### config.mk
export PLATFORM = asap7
export DESIGN_NAME = imem_arbiter
export DESIGN_NICKNAME = d
export VERILOG_FILES = /design/src/rtl/mips_pkg.sv /design/src/rtl/imem_addr_check.sv /design/src/rtl/imem_arbiter.sv
export SDC_FILE = /design/constraint.sdc
export NUM_CORES = 1
export LEC_CHECK = 0
export ABC_AREA = 0
export BUFFER_PORTS_ARGS = -buffer_cell BUFx2_ASAP7_75t_R
export CAP_MARGIN = 20
export CELL_PAD_IN_SITES_DETAIL_PLACEMENT = 0
export CELL_PAD_IN_SITES_GLOBAL_PLACEMENT = 1
export CORE_UTILIZATION = 20
export CORNER = TC
export CTS_CLUSTER_DIAMETER = 50
export DETAILED_ROUTE_END_ITERATION = 6
export PLACE_DENSITY = 0.81
export SYNTH_ARGS = -nofsm -noshare
export SYNTH_HDL_FRONTEND = slang
export SYNTH_SLANG_ARGS = --single-unit
export TNS_END_PERCENT = 1
### constraint.sdc
# times in ps, capacitances in fF
create_clock -name clk -period 307 [get_ports clk]
set_input_delay 30.7 -clock clk [delete_from_list [all_inputs] [get_ports clk]]
set_output_delay 30.7 -clock clk [all_outputs]
set_load 2 [all_outputs]
### src/rtl/mips_pkg.sv
// mips_pkg: shared MIPS core types and constants
package mips_pkg;
  typedef enum logic [1:0] {IDLE, FETCH, LOAD} state_t;
  localparam logic [31:0] MIPS_NOP = 32'h0;
endpackage

### src/rtl/imem_addr_check.sv
// imem_addr_check: word-aligned, in-range byte address check and word index
module imem_addr_check #(
  parameter int WIDTH  = 32,
  parameter int DEPTH  = 1024,
  parameter int ADDR_W = 10
) (
  input  logic [WIDTH-1:0]  addr,
  output logic              valid,
  output logic [ADDR_W-1:0] index
);
  localparam logic [WIDTH-3:0] LIMIT = (WIDTH-2)'(DEPTH);
  assign valid = (addr[1:0] == 2'b00) && (addr[WIDTH-1:2] < LIMIT);
  assign index = addr[ADDR_W+1:2];
endmodule

### src/rtl/imem_arbiter.sv
// imem_arbiter: instruction-memory port shared by CPU fetch and program loader
module imem_arbiter
  import mips_pkg::*;
#(
  parameter int WIDTH    = 32,
  parameter int DEPTH    = 1024,
  parameter int ADDR_W   = 10,
  parameter int MAX_WAIT = 4
) (
  input  logic              clk,
  input  logic              rst_n,
  input  logic              fetch_req,
  input  logic [WIDTH-1:0]  fetch_addr,
  output logic              fetch_gnt,
  output logic              fetch_rvalid,
  output logic [WIDTH-1:0]  fetch_rdata,
  output logic              fetch_err,
  input  logic              load_req,
  input  logic [WIDTH-1:0]  load_addr,
  input  logic [WIDTH-1:0]  load_wdata,
  output logic              load_gnt,
  output logic              mem_en,
  output logic              mem_we,
  output logic [ADDR_W-1:0] mem_addr,
  output logic [WIDTH-1:0]  mem_wdata,
  input  logic [WIDTH-1:0]  mem_rdata
);
  localparam int CW = $clog2(MAX_WAIT + 1);
  state_t state, state_nx;
  logic [CW-1:0] wait_cnt, wait_nx;
  logic inv;
  logic fetch_ok, load_ok, wait_max;
  logic [ADDR_W-1:0] fetch_idx, load_idx;
  imem_addr_check #(.WIDTH(WIDTH), .DEPTH(DEPTH), .ADDR_W(ADDR_W)) u_fetch_chk (
    .addr(fetch_addr), .valid(fetch_ok), .index(fetch_idx)
  );
  imem_addr_check #(.WIDTH(WIDTH), .DEPTH(DEPTH), .ADDR_W(ADDR_W)) u_load_chk (
    .addr(load_addr), .valid(load_ok), .index(load_idx)
  );
  // grants are gated by rst_n so nothing is granted while reset is held
  assign wait_max  = wait_cnt == CW'(MAX_WAIT);
  assign fetch_gnt = rst_n & fetch_req & (~load_req | wait_max);
  assign load_gnt  = rst_n & load_req & ~fetch_gnt;
  always_ff @(posedge clk or negedge rst_n)
    if (!rst_n) begin
      state    <= IDLE;
      wait_cnt <= '0;
      inv      <= 1'b0;
    end else begin
      state    <= state_nx;
      wait_cnt <= wait_nx;
      inv      <= fetch_gnt & ~fetch_ok;
    end
  always_comb begin
    state_nx = fetch_gnt ? FETCH : load_gnt ? LOAD : IDLE;
    wait_nx  = (fetch_req & ~fetch_gnt) ? (wait_max ? wait_cnt : wait_cnt + 1'b1) : '0;
  end
  always_comb begin
    fetch_rvalid = state == FETCH;
    fetch_err    = fetch_rvalid & inv;
    fetch_rdata  = (fetch_rvalid & ~inv) ? mem_rdata : WIDTH'(MIPS_NOP);
    mem_we       = load_gnt & load_ok;
    mem_en       = (fetch_gnt & fetch_ok) | mem_we;
    mem_addr     = (fetch_gnt & fetch_ok) ? fetch_idx : mem_we ? load_idx : '0;
    mem_wdata    = mem_we ? load_wdata : '0;
  end
endmodule
==> results of run 1 <==
metal layers:
metal	GRT usage	wire length [microns]	vias to the layer above
M4	0.0370	100	126
M5	0.0550	112	0
M6	0	0	0
M1	-	-	937
M7	0	0	-
M2	0.126	245	1051
M3	0.121	321	238
state kept, by name, summed over array words and instances (netlist names):
name / count
inv: 1
state: 2
wait_cnt: 3
where the power goes:
part / internal, mW / leakage, nW / switching [mW] / total, mW
sequential: 0.0165 / 0.920 / 0.00107 / 0.0176
combinational: 0.0333 / 44.7 / 0.0202 / 0.0535
clock: 0.00988 / 0.205 / 0.00769 / 0.0176
cell type report:
| cell class | instances | area, sq um |
|---|---|---|
| clock buffer | 3 | 0.219 |
| fill | 466 | 49.3 |
| inverter | 7 | 0.306 |
| multi-input combinational | 124 | 14.0 |
| sequential | 6 | 2.27 |
| tap | 68 | 1.98 |
| tie | 6 | 0.262 |
| timing repair buffer | 220 | 17.9 |
timing repair:
item                                    4_1_cts  5_1_grt
hold buffers                                  1        0
gates resized for setup                       4       61
pin swaps                                     6       16
endpoints found under the hold margin         6        0
setup buffers                                 0        1
endpoints found under the setup margin       43       37
cell families (layout without fill, tap and decap cells):
group,count (synthesis),after routing
AND/OR/NAND/NOR,107,107
buffers and inverters,18,230
AO/OA/AOI/OAI,16,16
flip-flops,6,6
other,1,6
XOR/XNOR,1,1
worst register-to-register path: cells and delay by family (launching register included):
family / cells / stage delay, ps
AOI/OAI and AO/OA: 2 / 53
buffers and inverters: 1 / 20
DFF: 1 / 76
and+or+nand+nor: 1 / 33
cell usage after synthesis (all sizes together), types with 2 or more instances:
| cell type | number |
|---|---|
| AND2 | 68 |
| AND3 | 15 |
| BUF | 11 |
| AO32 | 10 |
| OR4 | 9 |
| INV | 7 |
| DFFASRHQN | 6 |
| NOR2 | 6 |
| AND5 | 2 |
| NAND2 | 2 |
| OR2 | 2 |
| OR3 | 2 |
final timing paths:
kind	from	endpoint	slack (ps)	cells after the start
worst max-delay path	wait_cnt[0]	mem_wdata[10]	-2	6
worst min-delay path	rst_n	wait_cnt[1]	9	2
worst max register to register	wait_cnt[2]	inv	107	4
worst min register to register	wait_cnt[2]	wait_cnt[2]	85	2
max in group asynchronous	rst_n	state[1]	284	2
min in group clk	fetch_req	state[0]	26	2
metrics by stage:
stage                     power, mW  hold WS [ps]
after floorplan              0.0347          9.54
after global placement       0.0702          31.6
after detailed placement     0.0709          31.9
after CTS                    0.0889          8.43
after global routing         0.0928          8.37
final                        0.0887          8.59
==> flow_summary.yaml, run 1 <==
critical_path:
  crit_arrival_ps: 278
  crit_family: "simple AND/OR/NAND/NOR gates"
  crit_fanout: 34
  crit_chain: "NAND2x2 -> OA31x2 -> AND5x2 -> BUFx16f -> AND2x4 -> BUFx2"
  path_class: "reg -> out"
  endpoint_kind: "output port"
  crit_buf_inv: 2
  worst_setup_path_start_kind: "flop"
  slowest_delay_ps: 73
  critPathSlowestCell: "DFFASRHQNx1"
  crit_required_ps: 276
routing:
  dr.first_iter.drc_count: 11
  wl_microns: 780
  wl_per_cell_microns: 1.80
  vias_per_cell: 5.42
  drt_first_pass_iters: 2
  antenna_left: 0
  vias: 2352
  post-route-drc-count: 0
yosys:
  yosysWarnings: 1
  synth-xor-area-share: 0.00898
  synthCells: 149
  synth-simple-area-share: 0.647
  synth_compound_area_frac: 0.116
  synth_top_area_cell: "AND2x4"
  synthDistinctLibCells: 27
  synth_seq_cells: 6
  ys.flop_type: "DFFASRHQNx1"
  synth_fa_ha_area_frac: 0
  synth-seq-area-share: 0.127
  synth_area_sq_um: 17.9
  synthArstFlopShare: 1.00
  synth_area_leaders: "AND2x4, AND2x2, DFFASRHQNx1"
  synth_top_area_share: 0.237
  synth_comb_area_leader: "simple AND/OR/NAND/NOR gates"
  syn_area_per_cell_sq_um: 0.120
placement:
  dpl_cell_area_sq_um: 34.7
  io_buffers: 211
  pre_cts_slack_ps: 29.1
  place_inst: 429
  hpwl_microns: 700
  gp_congestion: 0.533
layout:
  area_growth_pct: 107
  finalNetCount: 500
  final_area_sq_um: 36.9
  fin_util: 0.428
  n_antenna_cell: 0
  final_cells: 434
  final_common_cell: "BUFx2"
  drive_above_1_share: 0.822
  final_cell_mix: "BUFx2, AND2x2, AND2x4, BUFx6f, AND3x1"
die:
  die_area_sq_um: 131
  num_rows: 34
  die_width_microns: 11.5
  die_h_microns: 11.5
  start_util: 0.207
  pin_count: 212
  core_sq_um: 86.3
clocking:
  cts_max_path_buffers: 2
  htree_levels: 1
  cts_tree: "done"
  cts.sinks: 6
  ctsRootBufferMaster: "BUFx2"
  clock_latency_ps: 36
  cts_made_buffers: 3
  cts.clk_slew.worst_paths_ps: 12
sta:
  relSlewSlack: 0.789
  maxSlewViolCount: 0
  hold_viol: 0
  finalCritPeriodShare: 1.01
  fin_setup_tns_ps: -6.09
  min_period_ps: 309
  finalClockSkew_ps: 1.80
  worst_pin_slew_ps: 67.5
  max_clock_freq_ghz: 3.23
  finalSetupViolCount: 5
  setup_slack_ps: -2.16
  rsz0062_at_grt: "true"
power:
  peakVddDrop_uv: 768
  leakage_nw: 45.9
  p_per_area_nw_per_um2: 2400
hold_path:
  holdCritPathClass: "in -> async"
global_routing:
  grtUsageTotal: 0.0681
  grt_pass1_vias: 2478
  grt_overflow: 0
  grt_max_degree: 35
  grt_pass1_wl_mm: 1.17
status:
  violations: "setup timing"
  status: "finished, violations left"
job:
  cap_violations: 0
Power figures use the tool's default switching activity.
==> run 2: changes to the inputs <==
--- a/config.mk
+++ b/config.mk
@@ -14,7 +14,7 @@
 export CORNER = TC
 export CTS_CLUSTER_DIAMETER = 50
 export DETAILED_ROUTE_END_ITERATION = 6
-export PLACE_DENSITY = 0.81
+export PLACE_DENSITY_LB_ADDON = 0.1
 export SYNTH_ARGS = -nofsm -noshare
 export SYNTH_HDL_FRONTEND = slang
 export SYNTH_SLANG_ARGS = --single-unit
==> run 2 against run 1 <==
The flow now finishes without violations; core utilization fell by 1.9 points; die area did not move; final cell count fell by 0.23%; sequential share of layout area rose by 0.28 points; critical path type unchanged; highest routed layer unchanged.
==> flow_summary.yaml, run 2 (same netlist as run 1, synthesis figures left out) <==
clocking:
  ctsRootBufferMaster: "BUFx2"
  cts_tree: "done"
  clock_latency_ps: 36
  cts.sinks: 6
  cts_made_buffers: 3
  htree_levels: 1
  cts_max_path_buffers: 2
  cts.clk_slew.worst_paths_ps: 13
routing:
  drt_first_pass_iters: 2
  wl_microns: 782
  m4_length_microns: 123
  wl_m3_microns: 296
  vias: 2315
  antenna_left: 0
  m2_length_microns: 275
  post-route-drc-count: 0
  wl_per_cell_microns: 1.81
  dr.first_iter.drc_count: 27
  vias_per_cell: 5.35
sta:
  fin_setup_tns_ps: 0
  min_period_ps: 301
  finalCritPeriodShare: 0.979
  hold_viol: 0
  max_clock_freq_ghz: 3.33
  setup_slack_ps: 6.49
  finalSetupViolCount: 0
  worst_pin_slew_ps: 71.0
  rsz0062_at_grt: "false"
  maxSlewViolCount: 0
  relSlewSlack: 0.778
  hold_slack_ps: 9.06
  finalClockSkew_ps: 2.14
layout:
  register_area_sq_um: 2.27
  reg_top3: "wait_cnt x3, state x2, inv x1"
  multi_input_area_sq_um: 14.0
  area_growth_pct: 97.6
  finalNetCount: 499
  largest_reg_flops: 3
  final_common_cell: "BUFx2"
  n_antenna_cell: 0
  drive_above_1_share: 0.822
  regMostFlops: "wait_cnt"
  fillers: 487
  final_cell_mix: "BUFx2, AND2x2, AND2x4, AND3x1, AO32x1"
critical_path:
  path_class: "reg -> out"
  cp-startpoint: "wait_cnt[0]"
  crit_required_ps: 276
  slowest_delay_ps: 70
  crit_fanout: 21
  worst_setup_path_start_kind: "flop"
  rr_worst_depth: 4
  endpoint_kind: "output port"
  regToRegEndpoint: "inv"
  r2r-start: "wait_cnt[0]"
  crit_chain: "NAND2x2 -> OA31x2 -> AND5x2 -> BUFx12f -> AND2x4 -> BUFx2"
  crit_arrival_ps: 270
  critPathSlowestCell: "DFFASRHQNx1"
  regToRegSetupSlack_ps: 103
placement:
  hpwl_microns: 723
  gp_congestion: 0.560
  pre_cts_slack_ps: 29.4
  io_buffers: 211
power:
  leakage_nw: 40.3
  power_mw: 0.0880
  peakVddDrop_uv: 817
  p_per_area_nw_per_um2: 2490
die:
  num_rows: 34
  start_util: 0.207
  pin_count: 212
  die_width_microns: 11.5
  die_area_sq_um: 131
  core_sq_um: 86.3
  die_h_microns: 11.5
global_routing:
  grt_max_degree: 33
  grt_pass1_vias: 2290
  grt_overflow: 0
  grt_pass1_wl_mm: 1.17
  grtUsageTotal: 0.0690
job:
  cap_violations: 0
hold_path:
  holdCritPathClass: "in -> async"
status:
  status: "finished clean"
==> run 2: changes by cell type in the layout (fill, tap and decap cells not counted) <==
cell	before	now
AND2x2	38	39
BUFx6f	20	1
BUFx2	193	215
BUFx16f	1	0
BUFx12f	0	1
AND2x4	30	29
BUFx3	9	5
==> run 2: worst max-delay path by stage <==
stage                     to  slack [ps]  cells past startpoint
2_1_floorplan  mem_wdata[22]          48                      5
3_3_place_gp     mem_addr[0]          30                      5
3_5_place_dp     mem_addr[6]          29                      5
4_1_cts         mem_wdata[1]           6                      6
5_1_grt          mem_addr[0]         0.4                      5
6_report        mem_wdata[6]           6                      6
==> run 2: per-stage QoR <==
stage	util	cells	area (sq um)
finish	0.409	433	35.3
global route	0.409	433	35.3
CTS	0.409	433	35.3
detailed placement	0.402	429	34.7
global placement	0.402	429	34.7
floorplan	-	154	18.1
==> run 2: layer usage <==
layer / part of all wire / global-route usage
M2: 0.35 / 0.145
M3: 0.38 / 0.113
M4: 0.16 / 0.0397
M5: 0.11 / 0.0466
M6: 0 / 0
M7: 0 / 0
==> run 2: layout make-up <==
type	instances	area share
timing repair buffer	219	0.462
multi-input combinational	124	0.395
sequential	6	0.0644
tap	68	0.0562
inverter	7	0.00867
tie	6	0.00743
clock buffer	3	0.00620
==> run 2: critical path: cells and delay by family, from the launching register on <==
| family | cells | cell delay [ps] |
|---|---|---|
| buf+inv | 2 | 46 |
| flops | 1 | 70 |
| simple gates | 3 | 80 |
| compound gates | 1 | 30 |
==> run 2: what timing repair did <==
item                       in CTS  in global routing
hold endpoints to repair        6                  0
setup buffers                   0                  0
pin swaps                       0                  1
cloned                          0                  0
hold buffers                    1                  0
resized for setup               2                  0
setup endpoints to repair      14                  3
==> run 2: power breakdown <==
group / switching [mW] / total (mW) / internal (mW)
clock network: 0.00799 / 0.0179 / 0.00990
logic: 0.0199 / 0.0526 / 0.0326
registers: 0.00101 / 0.0175 / 0.0165
total: 0.0289 / 0.0880 / 0.0591
